--- config.mk ---
export PLATFORM = ihp-sg13g2
export DESIGN_NAME = sl_preceptron_seq
export DESIGN_NICKNAME = d
export VERILOG_FILES = /design/src/rtl/sl_preceptron_seq.sv
export SDC_FILE = /design/constraint.sdc
export NUM_CORES = 1
export LEC_CHECK = 0
export BUFFER_PORTS_ARGS = -buffer_cell sg13g2_buf_4
export CELL_PAD_IN_SITES_DETAIL_PLACEMENT = 0
export CELL_PAD_IN_SITES_GLOBAL_PLACEMENT = 2
export CORE_MARGIN = 25
export CORE_UTILIZATION = 34
export DETAILED_ROUTE_END_ITERATION = 6
export PLACE_DENSITY = 0.89
export SETUP_SLACK_MARGIN = 0.15
export SLEW_MARGIN = 15
export SYNTH_ARGS = -nofsm -noshare
export SYNTH_HDL_FRONTEND = slang
export SYNTH_SLANG_ARGS = --single-unit
export TNS_END_PERCENT = 20
--- constraint.sdc ---
create_clock -name clk -period 3.3 [get_ports clk]
set_clock_uncertainty 0.2 [all_clocks]
set_input_delay 0.165 -clock clk [delete_from_list [all_inputs] [get_ports clk]]
set_output_delay 0.165 -clock clk [all_outputs]
set_load 0.005 [all_outputs]
--- src/rtl/sl_preceptron_seq.sv ---
`default_nettype none
// ============================================================================
// sl_preceptron_seq : single-layer perceptron sequencer (saturating MAC + compare)
// Revision 1.0
// ============================================================================
module sl_preceptron_seq #(
    parameter int DATA_WIDTH = 8,
    parameter int VEC_LEN    = 52,
    parameter int ACC_WIDTH  = 24,
    parameter int TIMEOUT    = 255
) (
    input  logic                       clk,
    input  logic                       rst_n,
    input  logic                       start,
    input  logic [ACC_WIDTH-1:0]       bias,
    input  logic [ACC_WIDTH-1:0]       threshold,
    input  logic                       sample_valid,
    input  logic [DATA_WIDTH-1:0]      sample,
    output logic [$clog2(VEC_LEN)-1:0] w_addr,
    input  logic [DATA_WIDTH-1:0]      w_data,
    output logic                       busy,
    output logic                       result_valid,
    output logic                       result,
    output logic [ACC_WIDTH-1:0]       acc_out,
    output logic                       sat,
    output logic                       err
);

    localparam int C_ADDR_W = $clog2(VEC_LEN);
    localparam int C_IDLE_W = $clog2(TIMEOUT + 1);
    localparam int C_PROD_W = 2 * DATA_WIDTH;

    localparam logic [C_ADDR_W-1:0]  C_LAST_IDX = C_ADDR_W'(VEC_LEN - 1);
    localparam logic [C_IDLE_W-1:0]  C_TO_LAST  = C_IDLE_W'(TIMEOUT - 1);
    localparam logic [ACC_WIDTH-1:0] C_ACC_MAX  = {1'b0, {(ACC_WIDTH-1){1'b1}}};
    localparam logic [ACC_WIDTH-1:0] C_ACC_MIN  = {1'b1, {(ACC_WIDTH-1){1'b0}}};

    typedef enum logic [1:0] {
        S_IDLE    = 2'd0,
        S_ACCUM   = 2'd1,
        S_COMPARE = 2'd2,
        S_DONE    = 2'd3
    } state_t;

    state_t                r_state;
    logic [ACC_WIDTH-1:0]  r_acc;
    logic [ACC_WIDTH-1:0]  r_thr;
    logic [C_ADDR_W-1:0]   r_cnt;
    logic [C_IDLE_W-1:0]   r_idle_cnt;
    logic                  r_busy;
    logic                  r_result_valid;
    logic                  r_result;
    logic                  r_sat;
    logic                  r_err;

    logic signed [C_PROD_W-1:0] w_sample_x;
    logic signed [C_PROD_W-1:0] w_weight_x;
    logic signed [C_PROD_W-1:0] w_prod;
    logic [ACC_WIDTH:0]         w_sum;
    logic                       w_ovf;
    logic [ACC_WIDTH-1:0]       w_acc_next;

    // Operands widened first so the product keeps its full 2*DATA_WIDTH range
    assign w_sample_x = {{DATA_WIDTH{sample[DATA_WIDTH-1]}}, sample};
    assign w_weight_x = {{DATA_WIDTH{w_data[DATA_WIDTH-1]}}, w_data};
    assign w_prod     = w_sample_x * w_weight_x;

    assign w_sum = {r_acc[ACC_WIDTH-1], r_acc}
                 + {{(ACC_WIDTH + 1 - C_PROD_W){w_prod[C_PROD_W-1]}}, w_prod};

    // One guard bit suffices: overflow shows as the two top bits disagreeing
    assign w_ovf      = w_sum[ACC_WIDTH] ^ w_sum[ACC_WIDTH-1];
    assign w_acc_next = w_ovf ? (w_sum[ACC_WIDTH] ? C_ACC_MIN : C_ACC_MAX)
                              : w_sum[ACC_WIDTH-1:0];

    always_ff @(posedge clk or negedge rst_n) begin
        if (!rst_n) begin
            r_state        <= S_IDLE;
            r_acc          <= '0;
            r_thr          <= '0;
            r_cnt          <= '0;
            r_idle_cnt     <= '0;
            r_busy         <= 1'b0;
            r_result_valid <= 1'b0;
            r_result       <= 1'b0;
            r_sat          <= 1'b0;
            r_err          <= 1'b0;
        end else begin
            r_result_valid <= 1'b0;
            case (r_state)
                S_IDLE: begin
                    if (start) begin
                        r_state    <= S_ACCUM;
                        r_acc      <= bias;
                        r_thr      <= threshold;
                        r_cnt      <= '0;
                        r_idle_cnt <= '0;
                        r_busy     <= 1'b1;
                        r_sat      <= 1'b0;
                        // A sample arriving with start is stray and is flagged
                        r_err      <= sample_valid;
                    end else if (sample_valid) begin
                        r_err <= 1'b1;
                    end
                end
                S_ACCUM: begin
                    if (sample_valid) begin
                        r_acc      <= w_acc_next;
                        r_cnt      <= r_cnt + C_ADDR_W'(1);
                        r_idle_cnt <= '0;
                        if (w_ovf) begin
                            r_sat <= 1'b1;
                        end
                        if (r_cnt == C_LAST_IDX) begin
                            r_state <= S_COMPARE;
                        end
                    end else if (r_idle_cnt == C_TO_LAST) begin
                        r_state    <= S_IDLE;
                        r_busy     <= 1'b0;
                        r_err      <= 1'b1;
                        r_cnt      <= '0;
                        r_idle_cnt <= '0;
                    end else begin
                        r_idle_cnt <= r_idle_cnt + C_IDLE_W'(1);
                    end
                end
                S_COMPARE: begin
                    r_result       <= ($signed(r_acc) >= $signed(r_thr));
                    r_result_valid <= 1'b1;
                    r_busy         <= 1'b0;
                    r_state        <= S_DONE;
                    if (sample_valid) begin
                        r_err <= 1'b1;
                    end
                end
                S_DONE: begin
                    r_state <= S_IDLE;
                    r_cnt   <= '0;
                    if (sample_valid) begin
                        r_err <= 1'b1;
                    end
                end
                default: begin
                    r_state <= S_IDLE;
                    r_busy  <= 1'b0;
                    r_cnt   <= '0;
                end
            endcase
        end
    end

    assign w_addr       = r_cnt;
    assign busy         = r_busy;
    assign result_valid = r_result_valid;
    assign result       = r_result;
    assign acc_out      = r_acc;
    assign sat          = r_sat;
    assign err          = r_err;

endmodule
`default_nettype wire
==> results.txt, run 1 <==
The mean instance size in the synthesized netlist came out at 11.8 sq um. Along the worst path, the maximum fanout reaches 4. The analysis attributes to cell leakage a power of 1890 nW. The reg-to-reg critical path startpoint is acc_out[5]. For hold timing, the worst endpoint is sat. The ratio of routed vias to standard cells is 5.82.

Data arrives at the worst endpoint at 3.31 ns. The number of max-slew violations in the final report came out at 0. The number of flip-flops and latches in the synthesized netlist came out at 69. The clock network latency to the later pin of the worst-skew pair came out at 0.29 ns.

The area of all placed cells without fillers came out at 0.0240 sq mm. The worst slew margin relative to its limit is 82.3%. The total number of vias is 12000.

The number of nets with antenna violations after detailed routing is 0. The first global-routing pass estimated 76300 um of wire. After layout, the worst path uses 102% of the clock period. TritonCTS built the clock tree. The netlist uses 31 different library cells. The max-capacitance violation count is 0.

Derived from the worst setup path, the maximum achievable clock frequency is 297 MHz. For this run, the number of Yosys warnings is 1. Among all flip-flop cells after synthesis, the most frequent one is sg13g2_dfrbpq_1. The wire length after detailed routing is 48800 um. The quantity of I/O buffers inserted on ports came out at 102. The worst hold path begins at sat.

The vertical die dimension is 280 um. Setup repair after global routing could not meet its margin everywhere. The register-to-register setup slack came out at -0.07 ns. The number of antenna violations at the first check in global routing came to 0. The instance count of the mapped netlist is 1516. The width of the die is 280 um. The placement-stage cell area is 0.0217 sq mm. The number of diodes came out at 0.

The number of global-route vias before repair is 12000. For the worst setup path, the data required time is 3.24 ns. The reg-to-reg endpoint is acc_out[19].

The final critical-path required period came out at 3.37 ns. The floorplan die area came out at 0.0781 sq mm. The setup path with the least slack is of type reg2reg.

Setup violations remaining at the end of the flow were counted as 13. The leftover overflow at the end of global routing came out at 0. From synthesis to final layout, the design area changed by 33.7%. The critical path startpoint category is a flop. The iteration-0 DRC count of the detailed router is 828. The number of top-level design ports is 103. The area fraction of the dominant cell type after synthesis came out at 18.9%. The portion of the post-synthesis area used by sequential elements is 18.9%. The tightest min-delay check is of the reg2reg type. Dividing the detail-routed wire length by the instance count gives 23.6 um.

By area the synthesized netlist is led by sg13g2_dfrbpq_1 19%, sg13g2_xnor2_1 12%, sg13g2_o21ai_1 9.0%. The starting density of the core is 34.5%. The most frequently used cell type in the post-synthesis netlist is sg13g2_o21ai_1. The smallest hold slack came out at 0.0927 ns.

After clock tree synthesis, the clock-pin slew on the worst setup and hold paths is 0.03 ns. Routability-driven placement finished with a final weighted congestion of 0.536. The worst setup path is captured at a flop.

In this run the core area contains 60 standard-cell rows. The final sum of negative setup slack came out at -0.365 ns. The total number of tap cells came out at 0.

Cells with a size suffix above 1 make up 11.7% of the layout. The post-place setup slack is -0.395 ns. The checks that failed: fanout limit, setup timing. In this run the power density over the cells is 425 mW/mm^2. The worst hold path depth is 2. The maximum number of pins on one net before global-route repair is 17.

The final worst-path setup slack came out at -0.0672 ns. Clock tree synthesis selected as its root buffer the cell sg13g2_buf_8. The number of remaining DRC errors is 0. The flow ran to the end, but the final reports show violations. The max-fanout violation count came out at 1. The number of clock sinks seen by CTS is 69.

The number of instances in the placed design is 1935. Counting instances in the post-synthesis netlist gives the leading cell types as 178 x sg13g2_o21ai_1, 145 x sg13g2_xnor2_1, 142 x sg13g2_nand2_1, 125 x sg13g2_a21oi_1, 121 x sg13g2_buf_1. Overall power consumption after layout is estimated at 10.2 mW.

The global routing usage summed across all routing layers is 8.19%. The area of the core region came out at 0.0519 sq mm. In this run the worst setup path begins at acc_out[5]. After the last flow step, the layout net total stands at 2124. The maximum vdd drop is 7.79 mV. The final design utilization is 46.1%. The number of hold violations in the final report came to 0. The total CTS buffers is 17. The first detailed-routing pass took 5 iterations. The measured slew at the worst slew-check pin came out at 0.444 ns. The cell area that synthesis handed to floorplanning was 0.0179 sq mm. Detailed placement ended at an HPWL of 40500 um.

The number of buffers on the longest clock path is 2. The count of non-filler cells in the finished layout is 2065. The H-tree generated during clock tree synthesis spans 4 levels.

The biggest area contributor in the post-synthesis netlist is sg13g2_dfrbpq_1. Counting every net in the synthesized netlist gives 1584. Counting cells, the worst reg-to-reg path comes to 22.
[worst max-delay path by stage]
| stage | endpoint | slack (ns) | cells after the start |
|---|---|---|---|
| final | acc_out[19] | -0.07 | 22 |
| after global routing | acc_out[16] | -0.30 | 26 |
| after CTS | acc_out[16] | 0.007 | 26 |
| after detailed placement | acc_out[7] | -0.40 | 26 |
| after global placement | acc_out[15] | -0.28 | 24 |
| after floorplan | acc_out[0] | -0.18 | 26 |
[layout make-up]
| class | count | area, sq um |
|---|---|---|
| Clock inverter | 11 | 59.9 |
| Sequential cell | 69 | 3380 |
| Timing Repair Buffer | 706 | 6850 |
| Clock buffer | 17 | 749 |
| Fill cell | 3252 | 28000 |
| Multi-Input combinational cell | 1201 | 12600 |
| Inverter | 61 | 334 |
[placed cells by master, fill, tap and decap left out, types with 21 or more instances in the layout]
| cell | count |
|---|---|
| sg13g2_and2_1 | 33 |
| sg13g2_inv_1 | 71 |
| sg13g2_a22oi_1 | 37 |
| sg13g2_nor2_1 | 106 |
| sg13g2_o21ai_1 | 178 |
| sg13g2_and3_1 | 25 |
| sg13g2_dfrbpq_1 | 67 |
| sg13g2_xor2_1 | 48 |
| sg13g2_a21o_1 | 35 |
| sg13g2_xnor2_1 | 145 |
| sg13g2_a21oi_1 | 118 |
| sg13g2_buf_1 | 455 |
| sg13g2_or2_1 | 26 |
| sg13g2_dlygate4sd3_1 | 52 |
| sg13g2_buf_4 | 111 |
| sg13g2_nand4_1 | 25 |
| sg13g2_nor2b_1 | 36 |
| sg13g2_mux2_1 | 35 |
| sg13g2_a221oi_1 | 38 |
| sg13g2_nor3_1 | 39 |
| sg13g2_nand3_1 | 45 |
| sg13g2_buf_2 | 68 |
| sg13g2_buf_8 | 21 |
| sg13g2_nand2b_1 | 41 |
| sg13g2_nand2_1 | 138 |
[flip-flops by register name (all words and copies together) (netlist names)]
register,cells
acc_out,24
r_thr,24
r_idle_cnt,8
w_addr,6
r_state,2
busy,1
err,1
result,1
result_valid,1
sat,1
[logic make-up (layout without fill, tap and decap cells)]
kind of cell,after synthesis,after routing,share of synthesized area (%)
compound gates,414,414,23.2
xor+xnor,193,193,15.6
buf+inv,246,795,11.5
flops,69,69,18.9
mux,35,35,3.54
simple gates,559,559,27.2
[worst max-delay path, stage by stage (launching register included)]
cell and delay (ns):
sg13g2_dfrbpq_1 0.24, sg13g2_a21oi_1 0.06, sg13g2_o21ai_1 0.18, sg13g2_xnor2_1 0.14, sg13g2_xnor2_1 0.15, sg13g2_buf_1 0.11
sg13g2_xnor2_1 0.15, sg13g2_o21ai_1 0.10, sg13g2_buf_1 0.10, sg13g2_a22oi_1 0.17, sg13g2_nor3_2 0.10, sg13g2_nor4_2 0.17
sg13g2_a221oi_1 0.15, sg13g2_o21ai_1 0.17, sg13g2_a21o_1 0.16, sg13g2_buf_1 0.09, sg13g2_a221oi_1 0.08, sg13g2_nand3b_1 0.15
sg13g2_buf_2 0.12, sg13g2_nor2_2 0.10, sg13g2_buf_2 0.12, sg13g2_nor2_1 0.06, sg13g2_a221oi_1 0.16
[report_power, final]
| group | total (mW) | switching, mW | internal (mW) |
|---|---|---|---|
| Combinational | 7.36 | 3.81 | 3.55 |
| Clock | 1.04 | 0.300 | 0.734 |
| Sequential | 1.78 | 0.235 | 1.54 |
| Total | 10.2 | 4.34 | 5.83 |
[routing by layer]
layer | wire length (um) | vias up | global-route usage, %
Metal1 | - | 6271 | -
Metal2 | 25000 | 5431 | 19.7
Metal3 | 21800 | 320 | 13.4
Metal4 | 1930 | 2 | 0.183
Metal5 | 51 | - | 0.0311
[repair_timing]
action | in CTS | in global routing
pin swaps | 26 | 40
endpoints found under the setup margin | 25 | 25
gates cloned | 0 | 0
hold buffers | 52 | 0
setup buffers | 35 | 15
resized for setup | 20 | 27
hold endpoints to repair | 54 | 0
Note: power is estimated with default switching activity, not from simulation.
==> run 2, diff against run 1 <==
CAP_MARGIN = 30   (was default)
CORE_UTILIZATION = 38   (was 34)
MAX_ROUTING_LAYER = Metal4   (was default)
PLACE_DENSITY = 0.93   (was 0.89)
clock period = 3.8 ns   (was 3.3 ns; I/O delays follow)
==> results.txt, run 2 (same netlist as run 1, synthesis figures left out) <==
The worst slew margin relative to its limit came to 82.1% (-0.20 points). The number of clock sinks seen by CTS came out at 69 (unchanged). The floorplan die area is 0.0714 sq mm (-8.7%). The measured slew at the worst slew-check pin came out at 0.449 ns (+0.00508 ns). The startpoint of the worst setup timing path is acc_out[5]. The quantity of I/O buffers inserted on ports came out at 102 (unchanged).

The sum of Metal3 wire segment lengths after detailed routing is 19800 um (-9.0%). The detailed placer's ending HPWL came out at 36400 um (-10%). The number of instances in the placed design came out at 1640 (-15%). The total power density per cell area is 376 mW/mm^2 (-11%). The smallest hold slack came out at 0.0235 ns (-0.0693 ns). The register clock-pin slew on the reported worst setup and hold paths came out at 0.03 ns (about the same). The proportion of layout cells with a drive suffix above 1 came to 10.2% (-1.5 points). The relative contribution of combinational cells to total power is 69.5% (-2.8 points). The number of nets with antenna violations after detailed routing came out at 0 (unchanged). The delay of the slowest critical-path stage came to 0.26 ns (+0.02 ns).

The iteration-0 DRC count of the detailed router is 671 (-19%). The area of the core region came out at 0.0466 sq mm (-10%). The sequential share of power is 19.3% (+1.8 points). The run finished, with violations left.

The layout filler cell count is 2921 (-10%). The vertical die dimension came out at 267 um (-4.4%). The final routed wire length divided by cell count came out at 25.4 um (+7.5%). The critical path endpoint category is a flop. The first-pass iteration count of the detailed router came to 4 (-1).

The portion of the clock cycle consumed by the worst path in the final layout was 92.6% (-9.4 points). The number of buffers on the longest clock path is 2 (unchanged). The number of hold violations in the final report came out at 0 (unchanged).

The total number of vias is 10800 (-10%). Compared with the post-synthesis result, the final layout area differs by 19.2%. The wire length after detailed routing came to 44600 um (-8.6%).

The final critical-path required period came out at 3.52 ns (+0.153 ns). Traced cell by cell, the critical path runs through a21oi_1 > o21ai_1 > xnor2_1 > xnor2_1 > a21oi_1 > nor3_2 > or3_1 > and4_1 > buf_2 > nand2b_1 > a21oi_2 > a221oi_1 > buf_4 > o21ai_1 > buf_2 > a21o_1 > a21o_1 > a221oi_1 > buf_2 > nor2_2 > buf_8 > buf_4 > a21oi_1 > o21ai_1. The cell-internal power came out at 4.47 mW (-23%). The number of buffers and inverters on the critical path is 6 (+1). The startpoint identified for the worst hold timing path is bias[0]. The critical path in this run is classified as reg2reg. The total number of tap cells came out at 0 (unchanged). The critical path data arrival time came out at 3.49 ns (+0.18 ns). The reg-to-reg critical path startpoint is acc_out[5].

The maximum level of the CTS H-tree is 4 (unchanged). The maximum number of pins on one net before global-route repair came out at 17 (unchanged). The checks that failed: fanout limit.

Setup repair after global routing could not meet its margin everywhere. The critical path startpoint category is a flop. The leakage power total came out at 1700 nW (-10%). The total CTS buffers was 17 (unchanged).

The global routing usage summed across all routing layers is 11.1% (+2.9 points). The maximum vdd drop came out at 14.6 mV (+88%). TritonCTS built the clock tree. The placement-stage cell area came to 0.0193 sq mm (-11%). The worst hold path belongs to the class in2reg. The number of global-route vias before repair is 10700 (-11%).

The largest individual stage delay along the critical path comes from the cell sg13g2_dfrbpq_1. The clock share of power is 11.2% (+1.0 points). The required time of the worst setup path came out at 3.77 ns (+0.53 ns). The number of max-slew violations in the final report is 0 (unchanged). The clock network latency to the later pin of the worst-skew pair came out at 0.29 ns (about the same). The post-layout net count came out at 1816 (-15%).

The number of top-level design ports is 103 (unchanged). The number of core rows is 57 (-5.0%). The tree is rooted in a sg13g2_buf_8.

The number of remaining DRC errors is 0 (unchanged). The Metal4 wirelength from detailed routing came to 1580 um (-18%). The ratio of routed vias to standard cells came out at 6.13 (+5.4%).

The number of diodes came out at 0 (unchanged). The leftover overflow at the end of global routing is 0 (unchanged). The number of antenna violations at the first check in global routing came out at 0 (unchanged). The width of the die is 267 um (-4.4%).

The top cell types in the final layout, fill and taps aside, are 208 x sg13g2_buf_1, 178 x sg13g2_o21ai_1, 145 x sg13g2_xnor2_1, 139 x sg13g2_nand2_1, 120 x sg13g2_a21oi_1. The total net switching power came out at 3.56 mW (-18%). The area of all placed cells without fillers is 0.0214 sq mm (-11%). Signal routing reaches up to Metal4. The fraction of power spent switching nets was 44.4% (+1.7 points). The number of setup violations in the final report is 0 (-13). The maximum achievable frequency is 284 MHz (-4.4%). The final sum of negative setup slack is 0 ns (+0.365 ns). The max-capacitance violation count came out at 0 (unchanged).

The starting density of the core came out at 38.4% (+3.9 points). The Metal2 wire length is 23200 um (-7.3%). The library cell used most frequently in the layout, excluding fill and tap cells, is sg13g2_buf_1. The count of non-filler cells in the finished layout came out at 1757 (-15%). The maximum fanout along the worst path was 8 (+4). The cell family contributing the most delay on the critical path is compound AO/OA/AOI/OAI gates. The placer congestion estimate is 0.667 (+24%). The max-fanout violation count came out at 1 (unchanged). The wire length of the first global-routing pass is 69400 um (-9.1%).
run 2: layer usage:
layer / vias up / global-route usage, %
Metal1: 5666 / -
Metal2: 4875 / 19.7
Metal3: 238 / 13.0
Metal4: 0 / 0.101
Metal5: - / -
run 2: power by group through the flow:
stage	Combinational, mW	Sequential, mW	Clock, mW
floorplan	3.98	1.42	0
global placement	5.20	1.55	0
detailed placement	5.26	1.55	0
CTS	5.35	1.54	0.908
global route	6.19	1.57	0.943
finish	5.58	1.55	0.902
run 2: stage by stage:
stage	util, %	worst slack (ns)	total power [mW]
4_1_cts	44.9	0.162	7.80
2_1_floorplan	-	0.187	5.39
5_1_grt	45.8	-0.0283	8.71
6_report	45.8	0.280	8.03
3_5_place_dp	41.4	-0.0946	6.81
3_3_place_gp	41.4	-0.0439	6.75
run 2: final cells by class:
cell class	instances	area, sq um	area share, %
repair buffers	398	4270	20.0
multi-input cells	1201	12600	58.8
clock buffers	17	749	3.51
inverters	61	334	1.56
clock inverters	11	59.9	0.280
flip-flops and latches	69	3390	15.9
run 2: timing repair:
action | 4_1_cts | 5_1_grt
endpoints found under the hold margin | 55 | 0
pin swaps | 1 | 40
setup buffers | 1 | 38
setup endpoints to repair | 18 | 25
hold buffers | 50 | 0
resized for setup | 1 | 27
run 2: final timing paths:
kind / to / slack, ns / cells after the start
max reg2reg: acc_out[4] / 0.28 / 24
max in group asynchronous: acc_out[3] / 2.33 / 5
min reg2reg: result / 0.10 / 2
min in group asynchronous: acc_out[19] / 0.29 / 2
max: acc_out[4] / 0.28 / 24
min: acc_out[0] / 0.02 / 4
run 2: worst reg2reg max path: stages (launching register included):
cell             delay, ns
sg13g2_dfrbpq_1       0.26
sg13g2_a21oi_1        0.07
sg13g2_o21ai_1        0.19
sg13g2_xnor2_1        0.14
sg13g2_xnor2_1        0.17
sg13g2_a21oi_1        0.10
sg13g2_nor3_2         0.16
sg13g2_or3_1          0.15
sg13g2_and4_1         0.17
sg13g2_buf_2          0.10
sg13g2_nand2b_1       0.08
sg13g2_a21oi_2        0.08
sg13g2_a221oi_1       0.22
sg13g2_buf_4          0.17
sg13g2_o21ai_1        0.07
sg13g2_buf_2          0.09
sg13g2_a21o_1         0.14
sg13g2_a21o_1         0.12
sg13g2_a221oi_1       0.17
sg13g2_buf_2          0.16
sg13g2_nor2_2         0.07
sg13g2_buf_8          0.09
sg13g2_buf_4          0.08
sg13g2_a21oi_1        0.07
sg13g2_o21ai_1        0.06
==> run 3, diff against run 2 <==
SETUP_SLACK_MARGIN = 0.4   (was 0.15)
==> results.txt, run 3 (same netlist as run 1, synthesis figures left out) <==
The maximum level of the CTS H-tree is 4 (unchanged). The post-layout net count is 1842 (+1.4%). Setup repair after global routing could not meet its margin everywhere.

The register-to-register setup slack is 0.15 ns (-0.13 ns). The placer congestion estimate was 0.663 (-0.66%). The iteration-0 DRC count of the detailed router is 606 (-9.7%). The hold path startpoint is bias[0]. The clock tree from TritonCTS is done.

The Metal4 wirelength from detailed routing came out at 2140 um (+35%). The number of top-level design ports came to 103 (unchanged). The number of core rows came out at 57 (unchanged). The number of remaining DRC errors is 0 (unchanged). The width of the die came out at 267 um (unchanged). The root buffer cell chosen for the clock tree is sg13g2_buf_8. The total power draw was 8.59 mW (+7.0%). The number of instances in the placed design is 1619 (-1.3%). The total net switching power is 3.75 mW (+5.3%). The portion of the clock cycle consumed by the worst path in the final layout came out at 96.1% (+3.5 points). The register clock-pin slew on the reported worst setup and hold paths is 0.03 ns (about the same). The worst slew margin relative to its limit is 82.9% (+0.77 points). The number of cells on the worst reg-to-reg path came out at 29 (+21%).

The quantity of I/O buffers inserted on ports is 102 (unchanged). The maximum number of pins on one net before global-route repair is 17 (unchanged). The cell-internal power came out at 4.84 mW (+8.3%). The global routing usage summed across all routing layers came out at 11.3% (+0.18 points). The final critical-path required period is 3.65 ns (+0.133 ns).

The leakage power total came out at 1690 nW (-0.52%). The sum of Metal3 wire segment lengths after detailed routing came out at 20400 um (+3.0%). The number of clock sinks seen by CTS is 69 (unchanged). The detailed placer's ending HPWL is 36300 um (-0.25%). The leftover overflow at the end of global routing came out at 0 (unchanged). The first-pass iteration count of the detailed router came to 5 (+1). The flow ran to the end, but the final reports show violations.

The critical path data arrival time is 3.61 ns (+0.12 ns). The number of antenna violations at the first check in global routing is 0 (unchanged). The slowest cell on the critical path is sg13g2_dfrbpq_2. The area of the core region was 0.0466 sq mm (unchanged). The most critical setup path has its startpoint at acc_out[6]. The total CTS buffers is 17 (unchanged). The number of nets with antenna violations after detailed routing is 0 (unchanged). The number of diodes came out at 0 (unchanged). The maximum achievable frequency came out at 274 MHz (-3.6%).

The number of setup violations in the final report came to 0 (unchanged). The starting density of the core was 38.4% (unchanged). The sequential share of power came out at 18.1% (-1.2 points).

The number of global-route vias before repair was 11000 (+3.0%). The relative contribution of combinational cells to total power came out at 71.4% (+1.9 points). The Metal2 wire length is 23100 um (-0.39%).

The worst hold path belongs to the class in2reg. The max-fanout violation count was 1 (unchanged). The number of buffers on the longest clock path is 2 (unchanged). The reg-to-reg critical path startpoint is acc_out[6]. Leaving out fill and tap cells, the most frequent cells in the layout are 223 x sg13g2_buf_1, 178 x sg13g2_o21ai_1, 145 x sg13g2_xnor2_1, 138 x sg13g2_nand2_1, 117 x sg13g2_a21oi_1.

Leaving out fill and tap cells, the most frequent cell in the layout is sg13g2_buf_1. The ratio of routed vias to standard cells came out at 6.23 (+1.5%). The number of max-slew violations in the final report is 0 (unchanged).

The final reports fail on fanout limit. The wire length after detailed routing was 45700 um (+2.4%). The fraction of power spent switching nets is 43.7% (-0.70 points). The post-place setup slack came out at -0.0547 ns (+0.0399 ns). In this design, the critical path's most frequently occurring cell is sg13g2_buf_1. The clock share of power came out at 10.5% (-0.7 points). The count of non-filler cells in the finished layout was 1783 (+1.5%). The total power density per cell area came out at 396 mW/mm^2 (+5.3%). The clock network latency to the later pin of the worst-skew pair came out at 0.29 ns (about the same). The maximum fanout along the worst path is 4 (-4). The total number of vias is 11100 (+3.0%).

The final worst-path setup slack came out at 0.146 ns (-0.133 ns). The maximum vdd drop was 16.4 mV (+13%). The number of hold violations in the final report is 0 (unchanged). The wire length of the first global-routing pass came out at 70800 um (+2.0%).

The max-capacitance violation count came out at 0 (unchanged). The growth of design area from synthesis to finish is 21.1%. The total number of tap cells is 0 (unchanged).

The worst hold path depth came out at 4 (unchanged). The final routed wire length divided by cell count is 25.6 um (+0.87%). The vertical die dimension is 267 um (unchanged). The measured slew at the worst slew-check pin was 0.429 ns (-0.0194 ns).

By startpoint and endpoint, the worst setup path is classified as reg2reg. The critical path startpoint category is a flop. The proportion of layout cells with a drive suffix above 1 is 11.0% (+0.80 points). The delay of the slowest critical-path stage came out at 0.22 ns (-0.04 ns). The floorplan die area came to 0.0714 sq mm (unchanged). The required time of the worst setup path was 3.76 ns (about the same).

STA classifies the critical path endpoint as a flop.
[run 3: changes by cell type in the layout (fill, tap and decap cells not counted), moves of 2 or more]
| cell | change |
|---|---|
| sg13g2_buf_1 | +15 |
| sg13g2_buf_2 | +8 |
| sg13g2_nor3_1 | -4 |
| sg13g2_nor3_2 | +4 |
| sg13g2_a21oi_1 | -3 |
| sg13g2_a21oi_2 | +3 |
| sg13g2_buf_16 | +2 |
| sg13g2_buf_8 | +2 |
| sg13g2_nor2_1 | -2 |
| sg13g2_nor2_2 | +2 |
[run 3: power groups by stage]
stage	logic, mW	clock network [mW]	registers (mW)
3_5_place_dp	5.13	0	1.56
4_1_cts	5.53	0.907	1.55
5_1_grt	6.72	0.941	1.59
3_3_place_gp	5.07	0	1.56
6_report	6.14	0.901	1.55
2_1_floorplan	3.98	0	1.42
[run 3: worst paths after layout]
check | to
max | acc_out[13]
min | acc_out[0]
max reg2reg | acc_out[13]
min reg2reg | result
max in group asynchronous | r_thr[10]
min in group asynchronous | r_idle_cnt[0]
[run 3: worst max-delay path: cells and delay by family, from the launching register on]
family | cells | cell delay (ns)
buffers and inverters | 14 | 1.08
XOR/XNOR | 5 | 0.87
AO/OA/AOI/OAI | 6 | 0.62
AND/OR/NAND/NOR | 4 | 0.55
flip-flops | 1 | 0.22
[run 3: timing repair]
item	CTS	global route
cloned	0	0
hold buffers	50	0
endpoints found under the setup margin	25	25
endpoints found under the hold margin	52	0
pin swaps	24	45
resized for setup	12	38
setup buffers	62	24
[run 3: layer usage]
metal	share of wire [%]	vias to the layer above	track usage [%]
Metal5	0	-	-
Metal1	-	5703	-
Metal2	51	5075	19.8
Metal3	45	325	13.2
Metal4	4.7	0	0.244
[run 3: through the flow]
stage | hold WS [ns] | TNS (ns) | utilization [%] | instance area, sq um
3_5_place_dp | 0.0850 | -0.298 | 41.0 | 19100
3_3_place_gp | 0.0793 | 0 | 41.0 | 19100
2_1_floorplan | 0.0693 | 0 | - | 17900
5_1_grt | 0.0169 | -2.02 | 46.5 | 21700
6_report | 0.0198 | 0 | 46.5 | 21700
4_1_cts | 0.00983 | 0 | 45.6 | 21300
[run 3: area by class of cell]
type	instances	area (sq um)
inverter	61	332
clock inverter	11	59.9
fill	2868	24900
timing repair buffer	424	4570
multi-input combinational	1201	12600
sequential	69	3380
clock buffer	17	749
